<file path="config.mk">
export PLATFORM = ihp-sg13g2
export DESIGN_NAME = i2c_config_sequencer_flat
export DESIGN_NICKNAME = d
export VERILOG_FILES = /design/src/rtl/i2c_config_sequencer_pkg.sv /design/src/rtl/i2c_config_sequencer_if.sv /design/src/rtl/i2c_config_sequencer_rom.sv /design/src/rtl/i2c_config_sequencer.sv /design/src/flat_wrapper.sv
export SDC_FILE = /design/constraint.sdc
export NUM_CORES = 1
export LEC_CHECK = 0
export ABC_AREA = 0
export BUFFER_PORTS_ARGS = -buffer_cell sg13g2_buf_2
export CORE_MARGIN = 20
export CORE_UTILIZATION = 57
export CTS_CLUSTER_SIZE = 8
export DETAILED_ROUTE_END_ITERATION = 7
export PLACE_DENSITY = 0.81
export SYNTH_ARGS = -nofsm -noshare
export SYNTH_HDL_FRONTEND = slang
export SYNTH_SLANG_ARGS = --single-unit
</file>
<file path="constraint.sdc">
create_clock -name clk_200khz -period 1.6 [get_ports clk_200khz]
set_input_delay 0 -clock clk_200khz [delete_from_list [all_inputs] [get_ports clk_200khz]]
set_output_delay 0 -clock clk_200khz [all_outputs]
set_load 0.05 [all_outputs]
</file>
<file path="src/rtl/i2c_config_sequencer_pkg.sv">
// i2c_cfg_pkg: shared FSM states, word layout and codec address for the config sequencer
package i2c_cfg_pkg;
    typedef enum logic [3:0] {
        POWER_WAIT, IDLE, LOAD, WAIT_READY, LAUNCH, WAIT_END, GAP, NEXT, DONE, FAIL
    } state_t;
    localparam int WORD_W = 24;
    localparam int DEV_MSB = 23;
    localparam int DEV_LSB = 17;
    localparam int RW_BIT = 16;
    localparam int REG_MSB = 15;
    localparam int REG_LSB = 8;
    localparam int DATA_MSB = 7;
    localparam int DATA_LSB = 0;
    localparam logic [6:0] CODEC_ADDR = 7'h1A;
    function automatic logic [WORD_W-1:0] cfg_word(input logic [7:0] reg_addr, input logic [7:0] data);
        logic [WORD_W-1:0] w;
        w = '0;
        w[DEV_MSB:DEV_LSB] = CODEC_ADDR;
        w[RW_BIT] = 1'b0;
        w[REG_MSB:REG_LSB] = reg_addr;
        w[DATA_MSB:DATA_LSB] = data;
        return w;
    endfunction
endpackage

</file>
<file path="src/rtl/i2c_config_sequencer_if.sv">
// i2c_config_sequencer_if: sequencer <-> controller/top-level handshake bundle
interface i2c_config_sequencer_if;
    import i2c_cfg_pkg::*;
    logic go;
    logic ready_in;
    logic end_in;
    logic error_in;
    logic [WORD_W-1:0] config_data;
    logic start_bit;
    logic stop_bit;
    logic busy;
    logic done;
    logic fail;
    logic [3:0] word_index;
    modport master (
        input go, ready_in, end_in, error_in,
        output config_data, start_bit, stop_bit, busy, done, fail, word_index
    );
    modport slave (
        output go, ready_in, end_in, error_in,
        input config_data, start_bit, stop_bit, busy, done, fail, word_index
    );
endinterface

</file>
<file path="src/rtl/i2c_config_sequencer_rom.sv">
// i2c_config_rom: codec configuration table, unused addresses read as zero
module i2c_config_rom
    import i2c_cfg_pkg::*;
(
    input  logic [3:0]        addr,
    output logic [WORD_W-1:0] word
);
    always_comb begin
        case (addr)
            4'd0:    word = cfg_word(8'h1E, 8'h00);
            4'd1:    word = cfg_word(8'h00, 8'h17);
            4'd2:    word = cfg_word(8'h02, 8'h17);
            4'd3:    word = cfg_word(8'h04, 8'h79);
            4'd4:    word = cfg_word(8'h06, 8'h79);
            4'd5:    word = cfg_word(8'h08, 8'h12);
            4'd6:    word = cfg_word(8'h0A, 8'h00);
            4'd7:    word = cfg_word(8'h0C, 8'h00);
            4'd8:    word = cfg_word(8'h0E, 8'h42);
            4'd9:    word = cfg_word(8'h12, 8'h01);
            default: word = '0;
        endcase
    end
endmodule

</file>
<file path="src/rtl/i2c_config_sequencer.sv">
// i2c_config_sequencer: walks the codec ROM through the I2C controller with per-word retry and timeout
module i2c_config_sequencer
    import i2c_cfg_pkg::*;
#(
    parameter int NUM_WORDS      = 10,
    parameter int POWER_WAIT_CYC = 2000,
    parameter int GAP_CYC        = 20,
    parameter int TIMEOUT_CYC    = 200,
    parameter int MAX_RETRY      = 3
) (
    input logic clk_200khz,
    input logic reset_ctrl,
    i2c_config_sequencer_if.master bus
);
    localparam int PW_W = $clog2(POWER_WAIT_CYC + 1);
    localparam int GAP_W = $clog2(GAP_CYC + 1);
    localparam int TO_W = $clog2(TIMEOUT_CYC + 1);
    localparam logic [PW_W-1:0] PW_LAST = PW_W'(POWER_WAIT_CYC - 1);
    localparam logic [GAP_W-1:0] GAP_LAST = GAP_W'(GAP_CYC - 1);
    localparam logic [TO_W-1:0] TO_LAST = TO_W'(TIMEOUT_CYC - 1);
    localparam logic [3:0] LAST_IDX = 4'(NUM_WORDS - 1);
    localparam logic [1:0] RETRY_LIMIT = 2'(MAX_RETRY);
    state_t state;
    logic [PW_W-1:0] pw_cnt;
    logic [GAP_W-1:0] gap_cnt;
    logic [TO_W-1:0] to_cnt;
    logic [1:0] retry;
    logic word_ok;
    logic ack;
    logic [WORD_W-1:0] rom_word;
    i2c_config_rom u_rom (.addr(bus.word_index), .word(rom_word));
    assign ack = bus.end_in & ~bus.error_in;
    always_ff @(posedge clk_200khz or posedge reset_ctrl) begin
        if (reset_ctrl) begin
            state <= POWER_WAIT;
            pw_cnt <= '0;
            gap_cnt <= '0;
            to_cnt <= '0;
            retry <= '0;
            word_ok <= 1'b0;
            bus.config_data <= '0;
            bus.start_bit <= 1'b0;
            bus.stop_bit <= 1'b0;
            bus.busy <= 1'b0;
            bus.done <= 1'b0;
            bus.fail <= 1'b0;
            bus.word_index <= '0;
        end else begin
            bus.start_bit <= 1'b0;
            case (state)
                POWER_WAIT: begin
                    bus.busy <= 1'b1;
                    pw_cnt <= (pw_cnt == PW_LAST) ? '0 : pw_cnt + 1'b1;
                    state <= (pw_cnt == PW_LAST) ? LOAD : POWER_WAIT;
                end
                IDLE, DONE, FAIL: begin
                    if (bus.go) begin
                        bus.done <= 1'b0;
                        bus.fail <= 1'b0;
                        bus.busy <= 1'b1;
                        bus.word_index <= '0;
                        retry <= '0;
                        state <= LOAD;
                    end
                end
                LOAD: begin
                    bus.config_data <= rom_word;
                    to_cnt <= '0;
                    state <= WAIT_READY;
                end
                WAIT_READY: begin
                    if (bus.ready_in) begin
                        bus.start_bit <= 1'b1;
                        bus.stop_bit <= 1'b1;
                        state <= LAUNCH;
                    end
                end
                LAUNCH: state <= WAIT_END;
                WAIT_END: begin
                    to_cnt <= to_cnt + 1'b1;
                    // END wins over a coincident timeout because ack/NACK is decided from END first
                    if (bus.end_in || to_cnt == TO_LAST) begin
                        bus.stop_bit <= 1'b0;
                        word_ok <= ack;
                        retry <= ack ? '0 : retry + 1'b1;
                        if (!ack && retry + 2'd1 == RETRY_LIMIT) begin
                            bus.fail <= 1'b1;
                            bus.busy <= 1'b0;
                            state <= FAIL;
                        end else begin
                            state <= GAP;
                        end
                    end
                end
                GAP: begin
                    gap_cnt <= (gap_cnt == GAP_LAST) ? '0 : gap_cnt + 1'b1;
                    state <= (gap_cnt == GAP_LAST) ? NEXT : GAP;
                end
                NEXT: begin
                    if (word_ok && bus.word_index == LAST_IDX) begin
                        bus.done <= 1'b1;
                        bus.busy <= 1'b0;
                        state <= DONE;
                    end else begin
                        bus.word_index <= word_ok ? bus.word_index + 1'b1 : bus.word_index;
                        state <= LOAD;
                    end
                end
                default: state <= IDLE;
            endcase
        end
    end
endmodule

</file>
<file path="src/flat_wrapper.sv">
// flat-port wrapper written by rule: the top's interface ports become plain ports
module i2c_config_sequencer_flat import i2c_cfg_pkg::*;
#(
    parameter int NUM_WORDS      = 10,
    parameter int POWER_WAIT_CYC = 2000,
    parameter int GAP_CYC        = 20,
    parameter int TIMEOUT_CYC    = 200,
    parameter int MAX_RETRY      = 3
)
  (clk_200khz, reset_ctrl, bus_go, bus_ready_in, bus_end_in, bus_error_in, bus_config_data, bus_start_bit, bus_stop_bit, bus_busy, bus_done, bus_fail, bus_word_index);
  i2c_config_sequencer_if bus_i ();
  input logic clk_200khz;
  input logic reset_ctrl;
  input wire logic [$bits(bus_i.go)-1:0] bus_go;
  input wire logic [$bits(bus_i.ready_in)-1:0] bus_ready_in;
  input wire logic [$bits(bus_i.end_in)-1:0] bus_end_in;
  input wire logic [$bits(bus_i.error_in)-1:0] bus_error_in;
  output wire logic [$bits(bus_i.config_data)-1:0] bus_config_data;
  output wire logic [$bits(bus_i.start_bit)-1:0] bus_start_bit;
  output wire logic [$bits(bus_i.stop_bit)-1:0] bus_stop_bit;
  output wire logic [$bits(bus_i.busy)-1:0] bus_busy;
  output wire logic [$bits(bus_i.done)-1:0] bus_done;
  output wire logic [$bits(bus_i.fail)-1:0] bus_fail;
  output wire logic [$bits(bus_i.word_index)-1:0] bus_word_index;
  assign bus_i.go = bus_go;
  assign bus_i.ready_in = bus_ready_in;
  assign bus_i.end_in = bus_end_in;
  assign bus_i.error_in = bus_error_in;
  assign bus_config_data = bus_i.config_data;
  assign bus_start_bit = bus_i.start_bit;
  assign bus_stop_bit = bus_i.stop_bit;
  assign bus_busy = bus_i.busy;
  assign bus_done = bus_i.done;
  assign bus_fail = bus_i.fail;
  assign bus_word_index = bus_i.word_index;
  i2c_config_sequencer #(.NUM_WORDS(NUM_WORDS), .POWER_WAIT_CYC(POWER_WAIT_CYC), .GAP_CYC(GAP_CYC), .TIMEOUT_CYC(TIMEOUT_CYC), .MAX_RETRY(MAX_RETRY)) u_core (.clk_200khz(clk_200khz), .reset_ctrl(reset_ctrl), .bus(bus_i));
endmodule
</file>
<file path="ihp-sg13g2_excerpts/config.mk">
# Some lines of ihp-sg13g2/config.mk
# A value set with ?= is a default, which the design's own settings replace.
export DONT_USE_CELLS += \
sg13g2_lgcp_1 \
sg13g2_sighold \
sg13g2_slgcp_1 \
sg13g2_dfrbp_2
export MIN_ROUTING_LAYER    ?= Metal2
export MAX_ROUTING_LAYER    ?= Metal5
</file>
<file path="ihp-sg13g2_excerpts/tech.lef">
# Some lines of ihp-sg13g2/lef/sg13g2_tech.lef
LAYER Metal1
  TYPE ROUTING ;
  DIRECTION HORIZONTAL ;
  PITCH 0.42 ;
  WIDTH 0.16 ;
END Metal1
LAYER Metal2
  TYPE ROUTING ;
  DIRECTION VERTICAL ;
  PITCH 0.48 ;
  WIDTH 0.20 ;
END Metal2
LAYER Metal3
  TYPE ROUTING ;
  DIRECTION HORIZONTAL ;
  PITCH 0.42 ;
  WIDTH 0.20 ;
END Metal3
LAYER Metal4
  TYPE ROUTING ;
  DIRECTION VERTICAL ;
  PITCH 0.48 ;
  WIDTH 0.20 ;
END Metal4
LAYER Metal5
  TYPE ROUTING ;
  DIRECTION HORIZONTAL ;
  PITCH 0.42 ;
  WIDTH 0.20 ;
END Metal5
# Some lines of ihp-sg13g2/lef/sg13g2_stdcell.lef
SITE CoreSite
  CLASS CORE ;
  SIZE 0.48 BY 3.78 ;
END CoreSite
</file>
<file path="ihp-sg13g2_excerpts/setRC.tcl">
# Some lines of ihp-sg13g2/setRC.tcl
# Resistance in kohm and capacitance in pF, per um of wire. Final timing uses extracted values instead.
set_layer_rc -layer Metal2 -resistance 2.53519E-03 -capacitance 1.69121E-04
set_layer_rc -layer Metal3 -resistance 1.54329E-03 -capacitance 1.82832E-04
set_layer_rc -layer Metal4 -resistance 6.31424E-04 -capacitance 1.66454E-04
set_layer_rc -layer Metal5 -resistance 6.84051E-04 -capacitance 8.57431E-05
set_wire_rc -signal -resistance 2.07259E-03 -capacitance 1.73072E-04
set_wire_rc -clock -resistance 2.48603E-03 -capacitance 1.44812E-04
</file>
<file path="ihp-sg13g2_excerpts/cells.lib">
/* An excerpt, not the whole library; the values are those that the flow read. It holds, for a
   selection of cell families, the type with the most total area after synthesis of the first run.
   It also covers part of the worst setup path after synthesis of the first run. Some of that path's
   arcs have their delay table, with only the index points near the path's slews and loads. The
   other tables are samples, cut to their first index points. Other cells, attributes and tables are
   omitted. */
/* ihp-sg13g2/lib/sg13g2_stdcell_typ_1p20V_25C.lib */
library (sg13g2_stdcell_typ_1p20V_25C) {
  delay_model : table_lookup;
  capacitive_load_unit (1,pf);
  leakage_power_unit : "1pW";
  time_unit : "1ns";
  voltage_unit : "1V";
  nom_temperature : 25;
  nom_voltage : 1.2;
  operating_conditions (sg13g2_stdcell_typ_1p20V_25C) {
    process : 1;
    temperature : 25;
    voltage : 1.2;
  }
  lu_table_template (TIMING_DELAY_7x7ds1) {
    variable_1 : input_net_transition;
    variable_2 : total_output_net_capacitance;
  }
  power_lut_template (passive_POWER_7x1ds1) {
    variable_1 : input_transition_time;
  }
  cell (sg13g2_a21oi_1) {
    area : 9.072;
    pin (Y) {
      direction : "output";
      function : "!((A1*A2)+B1)";
      max_capacitance : 0.3;
      timing () {
        related_pin : "A2";
        timing_sense : negative_unate;
        timing_type : combinational;
        cell_fall (TIMING_DELAY_7x7ds1) {
          index_1 ("0.174, 0.3294");
          index_2 ("0.001, 0.0234");
          values ( \
            "0.0914559, 0.207923", \
            "0.117786, 0.261257" \
          );
        }
      }
    }
    pin (A1) {
      direction : "input";
      capacitance : 0.00301392;
    }
    pin (A2) {
      direction : "input";
      capacitance : 0.00304949;
    }
    pin (B1) {
      direction : "input";
      capacitance : 0.00287829;
    }
  }
  cell (sg13g2_and2_1) {
    area : 9.072;
    pin (X) {
      direction : "output";
      function : "(A*B)";
      max_capacitance : 0.3;
      timing () {
        related_pin : "A";
        timing_sense : positive_unate;
        timing_type : combinational;
        cell_fall (TIMING_DELAY_7x7ds1) {
          index_1 ("0.0186, 0.0966");
          index_2 ("0.001, 0.0234, 0.039");
          values ( \
            "0.0563805, 0.112298, 0.147222", \
            "0.0899375, 0.147249, 0.182314" \
          );
        }
      }
    }
    pin (A) {
      direction : "input";
      capacitance : 0.00254256;
    }
    pin (B) {
      direction : "input";
      capacitance : 0.00253612;
    }
  }
  cell (sg13g2_buf_1) {
    area : 7.2576;
    cell_leakage_power : 110.317;
    pin (X) {
      direction : "output";
      function : "A";
      max_capacitance : 0.3;
    }
    pin (A) {
      direction : "input";
      capacitance : 0.00226339;
    }
  }
  cell (sg13g2_buf_4) {
    area : 14.5152;
    pin (X) {
      direction : "output";
      function : "A";
      max_capacitance : 1.2;
      timing () {
        related_pin : "A";
        timing_sense : positive_unate;
        timing_type : combinational;
        cell_fall (TIMING_DELAY_7x7ds1) {
          index_1 ("0.0186, 0.0966");
          index_2 ("0.001, 0.0936");
          values ( \
            "0.0624446, 0.126646", \
            "0.0998451, 0.165055" \
          );
        }
      }
    }
    pin (A) {
      direction : "input";
      capacitance : 0.00370215;
    }
  }
  cell (sg13g2_dfrbpq_1) {
    area : 48.9888;
    cell_leakage_power : 510.516;
    pin (Q) {
      direction : "output";
      function : "IQ";
      max_capacitance : 0.3;
      timing () {
        related_pin : "CLK";
        timing_sense : non_unate;
        timing_type : rising_edge;
        cell_fall (TIMING_DELAY_7x7ds1) {
          index_1 ("0.0186, 0.0966");
          index_2 ("0.001, 0.0234, 0.039");
          values ( \
            "0.154285, 0.209118, 0.243731", \
            "0.191894, 0.246853, 0.281603" \
          );
        }
      }
    }
    pin (CLK) {
      direction : "input";
      capacitance : 0.00276968;
      internal_power () {
        rise_power (passive_POWER_7x1ds1) {
          index_1 ("0.0186, 0.0966");
          values ( \
            "0.0110468, 0.0106605" \
          );
        }
      }
    }
    pin (D) {
      direction : "input";
      capacitance : 0.00141962;
    }
    pin (RESET_B) {
      direction : "input";
      capacitance : 0.00508666;
    }
    ff (IQ,IQN) {
      clear : "RESET_B'";
      clocked_on : "CLK";
      next_state : "D";
    }
  }
  cell (sg13g2_nand2_1) {
    area : 7.2576;
    cell_leakage_power : 81.2456;
    pin (Y) {
      direction : "output";
      function : "!(A*B)";
      max_capacitance : 0.3;
    }
    pin (A) {
      direction : "input";
      capacitance : 0.00288593;
    }
    pin (B) {
      direction : "input";
      capacitance : 0.00297812;
    }
  }
  cell (sg13g2_nor2_1) {
    area : 7.2576;
    cell_leakage_power : 82.9235;
    pin (Y) {
      direction : "output";
      function : "!(A+B)";
      max_capacitance : 0.3;
    }
    pin (A) {
      direction : "input";
      capacitance : 0.00304068;
    }
    pin (B) {
      direction : "input";
      capacitance : 0.00291906;
    }
  }
  cell (sg13g2_o21ai_1) {
    area : 9.072;
    cell_leakage_power : 126.64;
    pin (Y) {
      direction : "output";
      function : "!((A1+A2)*B1)";
      max_capacitance : 0.3;
    }
    pin (A1) {
      direction : "input";
      capacitance : 0.00337155;
    }
    pin (A2) {
      direction : "input";
      capacitance : 0.0033406;
    }
    pin (B1) {
      direction : "input";
      capacitance : 0.00320963;
    }
  }
  cell (sg13g2_or2_1) {
    area : 9.072;
    pin (X) {
      direction : "output";
      function : "(A+B)";
      max_capacitance : 0.3;
      timing () {
        related_pin : "A";
        timing_sense : positive_unate;
        timing_type : combinational;
        cell_fall (TIMING_DELAY_7x7ds1) {
          index_1 ("0.0186, 0.0966, 0.174");
          index_2 ("0.001, 0.0234");
          values ( \
            "0.0927283, 0.157376", \
            "0.122088, 0.187558", \
            "0.142595, 0.209748" \
          );
        }
      }
    }
    pin (A) {
      direction : "input";
      capacitance : 0.00246875;
    }
    pin (B) {
      direction : "input";
      capacitance : 0.00229712;
    }
  }
}
</file>
==> Cells and area after synthesis of the first run, for the excerpt's cell types <==
{ "synth_cell_usage": {"columns": ["lib_cell", "n", "total_area_um2"], "rows": [
  ["dfrbpq_1", 51, 2498.4],
  ["o21ai_1", 39, 353.8],
  ["nand2_1", 31, 225.0],
  ["buf_1", 25, 181.4],
  ["nor2_1", 22, 159.7],
  ["a21oi_1", 15, 136.1],
  ["and2_1", 12, 108.9],
  ["buf_4", 2, 29.0],
  ["or2_1", 3, 27.2],
  ["other types (22)", 114, 1215.4],
  ["total", 314, 4934.9]
]} }

==> Cell delays on the worst setup path before layout of the first run <==
No wires, ideal clock.
{ "synth_path_start": {"path_type": "flip-flop to flip-flop", "launch_clk_at_ns": 0.0000} }
{ "synth_path_arcs": {"columns": ["lib_cell", "arc", "edges", "in_slew_ns", "fanout", "load_pF", "cell_delay_ns"], "rows": [
  ["dfrbpq_1", "CLK->Q", "rise->fall", 0.0000, 7, 0.0213, 0.1950],
  ["or2_1", "A->X", "fall->fall", 0.0728, 1, 0.0036, 0.1205],
  ["buf_4", "A->X", "fall->fall", 0.0304, 6, 0.0167, 0.0790],
  ["and2_1", "A->X", "fall->fall", 0.0282, 1, 0.0036, 0.0669],
  ["buf_4", "A->X", "fall->fall", 0.0236, 7, 0.0202, 0.0782],
  ["a221oi_1", "B1->Y", "fall->rise", 0.0305, 6, 0.0208, 0.2776],
  ["a21oi_1", "A2->Y", "rise->fall", 0.3248, 1, 0.0026, 0.1270],
  ["a21o_1", "B1->X", "fall->fall", 0.0739, 1, 0.0014, 0.1144]
]} }
{ "synth_capture": {"arrival_ns": 1.0587, "required_ns": 1.4806, "slack_ns": 0.4219} }

==> metrics.yaml, run 1 <==
run_status:
  status: "completed"
logic_synthesis:
  ys.warnings.count: 5
  yosysMostFrequentCell: "dfrbpq_1"
  netlist.area_leader.share: 0.506
  ys.flop_type: "dfrbpq_1"
  ys_seq_area_frac: 0.506
  synthCells: 314
  ys_ff_latch: 51
  synthesis.area_sq_mm: 0.00494
  ys_top_cells_by_count: "dfrbpq_1, o21ai_1, nand2_1"
  avgSynthCellArea_sq_um: 15.7
  synth_area_leaders: "dfrbpq_1, o21ai_1, nand2_1, buf_1, nor2_1"
  synth.distinct_cells: 31
  synth_top_cell_by_area: "dfrbpq_1"
floorplanning:
  die_h_um: 133
  ios: 39
  tap_cells: 0
  initial_core_util: 0.613
  dieArea_sq_mm: 0.0177
  core_area_sq_mm: 0.00805
  rows: 23
  dieWidth_um: 133
pwr:
  p_sw_mw: 1.36
  p_int_mw: 2.93
  combPwrFrac: 0.318
  ir_drop_mv: 7.24
  p_clk_frac: 0.113
  p_total_mw: 4.30
  p_leak_nw: 191
  switching_share: 0.317
  powerDensity_mw_per_mm2: 797
  p_seq_frac: 0.568
detailed_routing:
  via_count: 2162
  ant_nets: 0
  dr.pass1.iters: 4
  drt_iter0_markers: 53
  wl_mm: 7.80
  wl_per_cell_um: 21.5
  via_per_inst: 5.97
  drt_drc_violations_left: 0
grt:
  grt_pass1_wl_mm: 12.7
  grt_remaining_overflow: 0
  grt_use_total: 0.0628
  grt_max_degree: 9
  grt_pass1_vias: 2185
  antenna_found_initial: 0
cells_and_area:
  syn_to_final_growth_pct: 9.23
  postLayoutCoreUtil: 0.669
  fill_cells: 409
  finalInstanceArea_sq_mm: 0.00539
  drive_gt1_frac: 0.113
  n_antenna_cell: 0
  fin_nets: 365
clock_network:
  numCtsBuffers: 9
  cts_tree: "done"
  insertion_delay_ns: 0.23
  root_buffer: "buf_4"
  clock_path_buffers: 2
  cts_setup_buffers: 0
  cts_num_sinks: 51
  path_clk_slew_ns: 0.05
  cts_resized: 0
  cts_max_level: 3
timing:
  maxSlewViolCount: 0
  finalCritPeriodShare: 0.854
  fin_setup_tns_ns: 0
  fmax_mhz: 732
  rsz0062_at_grt: "no"
  whs_ns: 0.0264
  relSlewSlack: 0.845
  worst_slew_pin_slew_ns: 0.388
  hold_violations: 0
  period_needed_ns: 1.37
  clock_skew_ns: 0.00231
  setup_viol: 0
  drv_fanout: 0
setup_path:
  arrival_ns: 1.47
  start_kind: "flip-flop"
  reg2reg_slack_ns: 0.23
  critical_path_required_ns: 1.70
  critPathMaxFanout: 7
  cp-end-kind: "flip-flop"
  crit_type: "reg -> reg"
placement:
  place.gp.congestion: 0.511
  port-buffer-count: 28
  dp_hpwl_mm: 6.12
  placed_area_sq_mm: 0.00520
min_path:
  hold_class: "in -> reg"
run:
  maxCapViolCount: 0
[what timing repair did]
item	CTS	global route
hold buffers	2	0
endpoints found under the hold margin	3	0
endpoints found under the setup margin	0	0
[placed cells by master, fill, tap and decap left out, types with 12 or more instances in the layout]
cell and instances:
a21oi_1 15, buf_2 28, o21ai_1 39, nand2_1 31, and2_1 12, nand2b_1 12
buf_1 24, inv_1 22, dfrbpq_1 51, nor2_1 22
[routing by layer]
layer,wire [um],share of wire,vias up,track usage
Metal4,132,0.017,0,0.00107
Metal1,-,-,1168,-
Metal3,3540,0.45,22,0.102
Metal2,4130,0.53,972,0.154
Metal5,0,0,-,0
[power groups by stage]
stage | Combinational [mW] | Clock (mW) | Sequential (mW)
finish | 1.37 | 0.487 | 2.44
detailed placement | 1.37 | 0 | 2.46
global placement | 1.33 | 0 | 2.45
CTS | 1.38 | 0.503 | 2.44
floorplan | 0.797 | 0 | 2.69
global route | 1.50 | 0.551 | 2.47
[layout make-up]
type | instances | area, sq um | area share
clock buffer | 9 | 131 | 0.0242
clock inverter | 5 | 27.2 | 0.00505
inverter | 17 | 92.5 | 0.0172
timing repair buffer | 54 | 461 | 0.0855
tie | 10 | 72.6 | 0.0135
sequential | 51 | 2500 | 0.463
multi-input combinational | 216 | 2110 | 0.391
[path summary, 6_finish.rpt]
check	from	end	cells after the start
min reg2reg	u_core.bus.config_data[11]	u_core.bus.config_data[11]	2
max reg2reg	u_core.state[2]	u_core.retry[0]	6
min	bus_error_in	u_core.word_ok	3
min in group asynchronous	reset_ctrl	u_core.bus.config_data[20]	2
max in group asynchronous	reset_ctrl	u_core.pw_cnt[0]	4
max	u_core.state[2]	u_core.retry[0]	6
[state kept, by name, summed over array words and instances, names as in the netlist, 2 cells and up]
register and cells:
u_core.state 4, u_core.retry 2, u_core.bus.word_index 4, u_core.gap_cnt 5, u_core.to_cnt 8, u_core.bus.config_data 11, u_core.pw_cnt 11
[stage by stage]
step | std cells | setup slack, ns
floorplan | 323 | 0.422
global placement | 346 | 0.338
detailed placement | 346 | 0.269
CTS | 362 | 0.253
global route | 362 | 0.134
finish | 362 | 0.233
[logic make-up (layout without fill, tap and decap cells)]
logic type      Yosys count  after routing  share of synthesized area
compound gates           69             69                      0.136
xor+xnor                 16             16                     0.0471
buf+inv                  46             85                     0.0651
flops                    51             51                      0.506
mux                       5              5                     0.0184
other cells               1             10                    0.00147
simple gates            126            126                      0.226
[worst max-delay path, stage by stage (launching register included)]
cell,delay [ns]
dfrbpq_1,0.27
nand3b_1,0.22
nor2_1,0.29
o21ai_1,0.12
buf_1,0.14
a21o_1,0.12
o21ai_1,0.07
No activity file was read; power rests on OpenSTA's default activity.
==> inputs of run 2 (changes only) <==
- CORE_ASPECT_RATIO: not set -> 1.5
==> run 2 against run 1 <==
Compared with the run above: non-clock buffer count shrank 1; first-iteration DRC count up 150%; clock power up 1%; core utilization decreased by 1.7 points; combinational power barely moved.
==> metrics.yaml, run 2 (synthesized netlist as in run 1, its figures left out) <==
run_status:
  status: "completed"
cells_and_area:
  reg_top3: "u_core.bus.config_data: 11 flops, u_core.pw_cnt: 11 flops, u_core.to_cnt: 8 flops"
  drive_gt1_frac: 0.114
  fin_nets: 364
  syn_to_final_growth_pct: 9.26
  layout_common_cells: "dfrbpq_1, o21ai_1, nand2_1, buf_2"
  final_common_cell: "dfrbpq_1"
  n_antenna_cell: 0
  postLayoutCoreUtil: 0.653
pwr:
  ir_drop_mv: 14.1
  p_leak_nw: 207
  powerDensity_mw_per_mm2: 794
setup_path:
  worst-path-buf-inv: 0
  start_kind: "flip-flop"
  path_cells: "nand3_1 -> or4_1 -> a221oi_1 -> a21oi_1 -> a21o_1"
  crit_start: "u_core.to_cnt[0]"
  cp-end-kind: "flip-flop"
  r2r-end: "u_core.state[1]"
  crit_path_max_incr_delay_ns: 0.39
  critPathMaxFanout: 7
  reg2reg_slack_ns: 0.23
  r2r-start: "u_core.to_cnt[0]"
  cp.depth: 5
  path_delay_family: "compound AO/OA/AOI/OAI gates"
  critical_path_required_ns: 1.72
  cpMaxStageDelayCell: "a221oi_1"
  cp-endpoint: "u_core.state[1]"
  rr_worst_depth: 5
  arrival_ns: 1.50
  crit_type: "reg -> reg"
detailed_routing:
  wl_metal3_mm: 3.31
  dr.pass1.iters: 4
  drt_drc_violations_left: 0
  wl_per_cell_um: 21.9
  wl_metal4_um: 246
  wl_metal2_mm: 4.33
  drt_iter0_markers: 131
  via_per_inst: 5.92
  wl_mm: 7.89
  via_count: 2136
  ant_nets: 0
grt:
  grt_pass1_wl_mm: 12.7
  grt_max_degree: 9
  use_metal3: 0.0899
  busiest_layer: "Metal2"
  grt_pass1_vias: 2083
  grt_remaining_overflow: 0
  antenna_found_initial: 0
  grt_util_metal2: 0.178
  globalRoutemetal4Util: 0
  grt_use_total: 0.0640
placement:
  port-buffer-count: 28
  place.gp.congestion: 0.530
  dp_hpwl_mm: 6.06
timing:
  clock_skew_ns: 0.00337
  maxSlewViolCount: 0
  finalCritPeriodShare: 0.857
  hold_violations: 0
  whs_ns: 0.0227
  period_needed_ns: 1.37
  relSlewSlack: 0.830
  rsz0062_at_grt: "no"
  setup_viol: 0
  worst_slew_pin_slew_ns: 0.426
  fin_setup_tns_ns: 0
  drv_fanout: 0
  fmax_mhz: 730
clock_network:
  cts_max_level: 3
  root_buffer: "buf_4"
  path_clk_slew_ns: 0.05
  cts_tree: "done"
  cts_num_sinks: 51
  numCtsBuffers: 9
  clock_path_buffers: 2
  cts_resized: 0
  insertion_delay_ns: 0.24
min_path:
  min_from: "bus_end_in"
  holdPathStages: 3
  hold_class: "in -> reg"
floorplanning:
  rows: 29
  core_area_sq_mm: 0.00826
  dieArea_sq_mm: 0.0179
  dieWidth_um: 116
  ios: 39
  initial_core_util: 0.597
  tap_cells: 0
  die_h_um: 154
run:
  maxCapViolCount: 0
==> run 2: cell types whose count changed in the layout (fill, tap and decap cells not counted) <==
cell / change
dlygate4sd3_1: +1
buf_1: -2
==> run 2: how the worst min path moves through the flow <==
stage	to	slack, ns
2_1_floorplan	u_core.bus.fail	0.08
3_3_place_gp	u_core.bus.done	0.20
3_5_place_dp	u_core.bus.done	0.20
4_1_cts	u_core.word_ok	0.009
5_1_grt	u_core.word_ok	0.01
6_report	u_core.word_ok	0.02
==> run 2: what timing repair did <==
item,in CTS,in global routing
endpoints found under the hold margin,4,0
setup buffers,0,0
hold buffers,3,0
setup endpoints to repair,0,0
==> run 2: final cells by class <==
class	instances	area, sq um
inverter	17	92.5
clock buffer	9	131
sequential	51	2500
clock inverter	5	27.2
tie	10	72.6
fill	414	2870
timing repair buffer	53	463
multi-input combinational	216	2110
==> run 2: worst register-to-register path, stage delays in order (launching register included) <==
cell and delay [ns]:
dfrbpq_1 0.25, nand3_1 0.12, or4_1 0.24, a221oi_1 0.39, a21oi_1 0.14, a21o_1 0.12
==> run 2: power breakdown <==
| group | total [mW] | switching (mW) | internal, mW |
|---|---|---|---|
| Combinational | 1.35 | 0.874 | 0.473 |
| Sequential | 2.44 | 0.202 | 2.24 |
| Clock | 0.493 | 0.276 | 0.217 |
==> run 2: through the flow <==
| stage | instance area (sq um) | setup WS (ns) | power [mW] | cells |
|---|---|---|---|---|
| 2_1_floorplan | 5000 | 0.422 | 3.49 | 323 |
| 3_3_place_gp | 5190 | 0.323 | 3.79 | 344 |
| 3_5_place_dp | 5190 | 0.269 | 3.82 | 344 |
| 4_1_cts | 5390 | 0.266 | 4.31 | 361 |
| 5_1_grt | 5390 | 0.143 | 4.52 | 361 |
| 6_report | 5390 | 0.229 | 4.28 | 361 |
==> run 2: layer usage <==
metal   share of wire  vias to the layer above
Metal3           0.42                       33
Metal1              -                     1171
Metal4          0.031                        0
Metal5              0                        -
Metal2           0.55                      932
==> inputs of run 3 (changes only) <==
- GPL_TIMING_DRIVEN: not set -> 0
==> run 3 against run 2 <==
Compared with the run above: final area up 3.0%; via count up 7.4%; cell count up 5.8%; core utilization up 2.0 points; highest routed layer unchanged; hold slack worse by 0.0021 ns; non-clock buffer count up 21; die area unchanged; critical path type unchanged; power up 2.2%; maximum frequency down 2.6%; clock power up 1%.
==> metrics.yaml, run 3 (synthesized netlist as in run 1, its figures left out) <==
run_status:
  status: "completed"
floorplanning:
  rows: 29
  ios: 39
  core_area_sq_mm: 0.00826
  initial_core_util: 0.597
  dieArea_sq_mm: 0.0179
  die_h_um: 154
  tap_cells: 0
  dieWidth_um: 116
cells_and_area:
  final_common_cell: "dfrbpq_1"
  fin_nets: 385
  reg_top3: "u_core.bus.config_data: 11 flops, u_core.pw_cnt: 11 flops, u_core.to_cnt: 8 flops"
  syn_to_final_growth_pct: 12.5
  n_antenna_cell: 0
  fill_cells: 399
  multi_input_area_sq_mm: 0.00211
  drive_gt1_frac: 0.118
  seq_area_sq_mm: 0.00250
  layout_common_cells: "dfrbpq_1, buf_1, o21ai_1, nand2_1, buf_2"
detailed_routing:
  wl_mm: 8.41
  drt_iter0_markers: 119
  wl_per_cell_um: 22.0
  dr.pass1.iters: 4
  wl_metal4_um: 231
  via_count: 2294
  drt_drc_violations_left: 0
  wl_metal2_mm: 4.74
  ant_nets: 0
  wl_metal3_mm: 3.43
  highest_layer: "Metal4"
  via_per_inst: 6.01
setup_path:
  path_delay_family: "simple AND/OR/NAND/NOR gates"
  critPathMaxFanout: 7
  crit_path_max_incr_delay_ns: 0.32
  crit_type: "reg -> reg"
  critical_path_required_ns: 1.72
  cpMaxStageDelayCell: "nor3_1"
  arrival_ns: 1.53
  cp-end-kind: "flip-flop"
  worst-path-buf-inv: 0
  critPathMostFrequentCell: "nand2_1"
  path_cells: "nand2_1 -> nor3_1 -> a22oi_1 -> o21ai_1 -> nand2_1"
  start_kind: "flip-flop"
pwr:
  p_leak_nw: 199
  powerDensity_mw_per_mm2: 788
  ir_drop_mv: 5.84
timing:
  relSlewSlack: 0.846
  worst_slew_pin_slew_ns: 0.386
  clock_skew_ns: 0.00359
  fin_setup_tns_ns: 0
  setup_ws_ns: 0.193
  finalCritPeriodShare: 0.879
  maxSlewViolCount: 0
  period_needed_ns: 1.41
  fmax_mhz: 711
  setup_viol: 0
  drv_fanout: 0
  hold_violations: 0
  rsz0062_at_grt: "no"
grt:
  grt_max_degree: 9
  grt_use_total: 0.0693
  grt_remaining_overflow: 0
  antenna_found_initial: 0
  grt_pass1_vias: 2288
  grt_pass1_wl_mm: 14.0
clock_network:
  insertion_delay_ns: 0.24
  numCtsBuffers: 9
  cts_resized: 0
  cts_setup_buffers: 0
  cts_max_level: 3
  root_buffer: "buf_4"
  clock_path_buffers: 2
  path_clk_slew_ns: 0.05
  cts_num_sinks: 51
  cts_tree: "done"
min_path:
  hold_class: "in -> reg"
placement:
  dp_hpwl_mm: 6.46
  port-buffer-count: 28
  place_ws_ns: 0.220
  place.gp.congestion: 0.531
run:
  maxCapViolCount: 0
run 3: final cells by class:
type                    instances  area share
multi-input cells             216       0.380
tie cells                      10      0.0131
clock buffers                   9      0.0235
plain buffers                  29      0.0412
flip-flops and latches         51       0.450
inverters                      17      0.0167
clock inverters                 5     0.00490
repair buffers                 45      0.0712
run 3: worst reg2reg max path: stages (launching register included):
cell      delay, ns
dfrbpq_1       0.27
nand2_1        0.21
nor3_1         0.32
a22oi_1        0.25
o21ai_1        0.16
nand2_1        0.07
run 3: per-layer routing:
| layer | vias up | track usage |
|---|---|---|
| Metal5 | - | 0 |
| Metal4 | 0 | 0 |
| Metal3 | 50 | 0.0947 |
| Metal2 | 1036 | 0.197 |
| Metal1 | 1208 | - |
run 3: metrics by stage:
stage / hold WS, ns / cell area (sq um) / std cells / total power [mW] / util
CTS: 0.00388 / 5550 / 382 / 4.40 / 0.672
floorplan: 0.0788 / 5000 / 323 / 3.49 / -
global placement: 0.200 / 5250 / 351 / 3.82 / 0.636
global route: 0.00866 / 5550 / 382 / 4.61 / 0.672
detailed placement: 0.203 / 5360 / 366 / 3.90 / 0.649
finish: 0.0207 / 5550 / 382 / 4.38 / 0.672
run 3: report_power, final:
group	switching [mW]	total (mW)	internal, mW
Clock	0.283	0.500	0.217
Combinational	0.923	1.44	0.515
Sequential	0.199	2.44	2.24
Total	1.41	4.38	2.97
run 3: path summary, 6_finish.rpt:
path | startpoint | endpoint | slack (ns) | cells after the start
worst max-delay path | u_core.state[1] | u_core.bus.word_index[3] | 0.19 | 5
worst min-delay path | bus_error_in | u_core.word_ok | 0.02 | 3
worst max register to register | u_core.state[1] | u_core.bus.word_index[3] | 0.19 | 5
worst min register to register | u_core.bus.config_data[11] | u_core.bus.config_data[11] | 0.29 | 2
max in group asynchronous | reset_ctrl | u_core.pw_cnt[4] | 1.04 | 4
min in group asynchronous | reset_ctrl | u_core.to_cnt[3] | 0.19 | 3
run 3: what timing repair did:
| item | in CTS | in global routing |
|---|---|---|
| hold endpoints to repair | 3 | 0 |
| hold buffers | 2 | 0 |
| setup endpoints to repair | 0 | 0 |
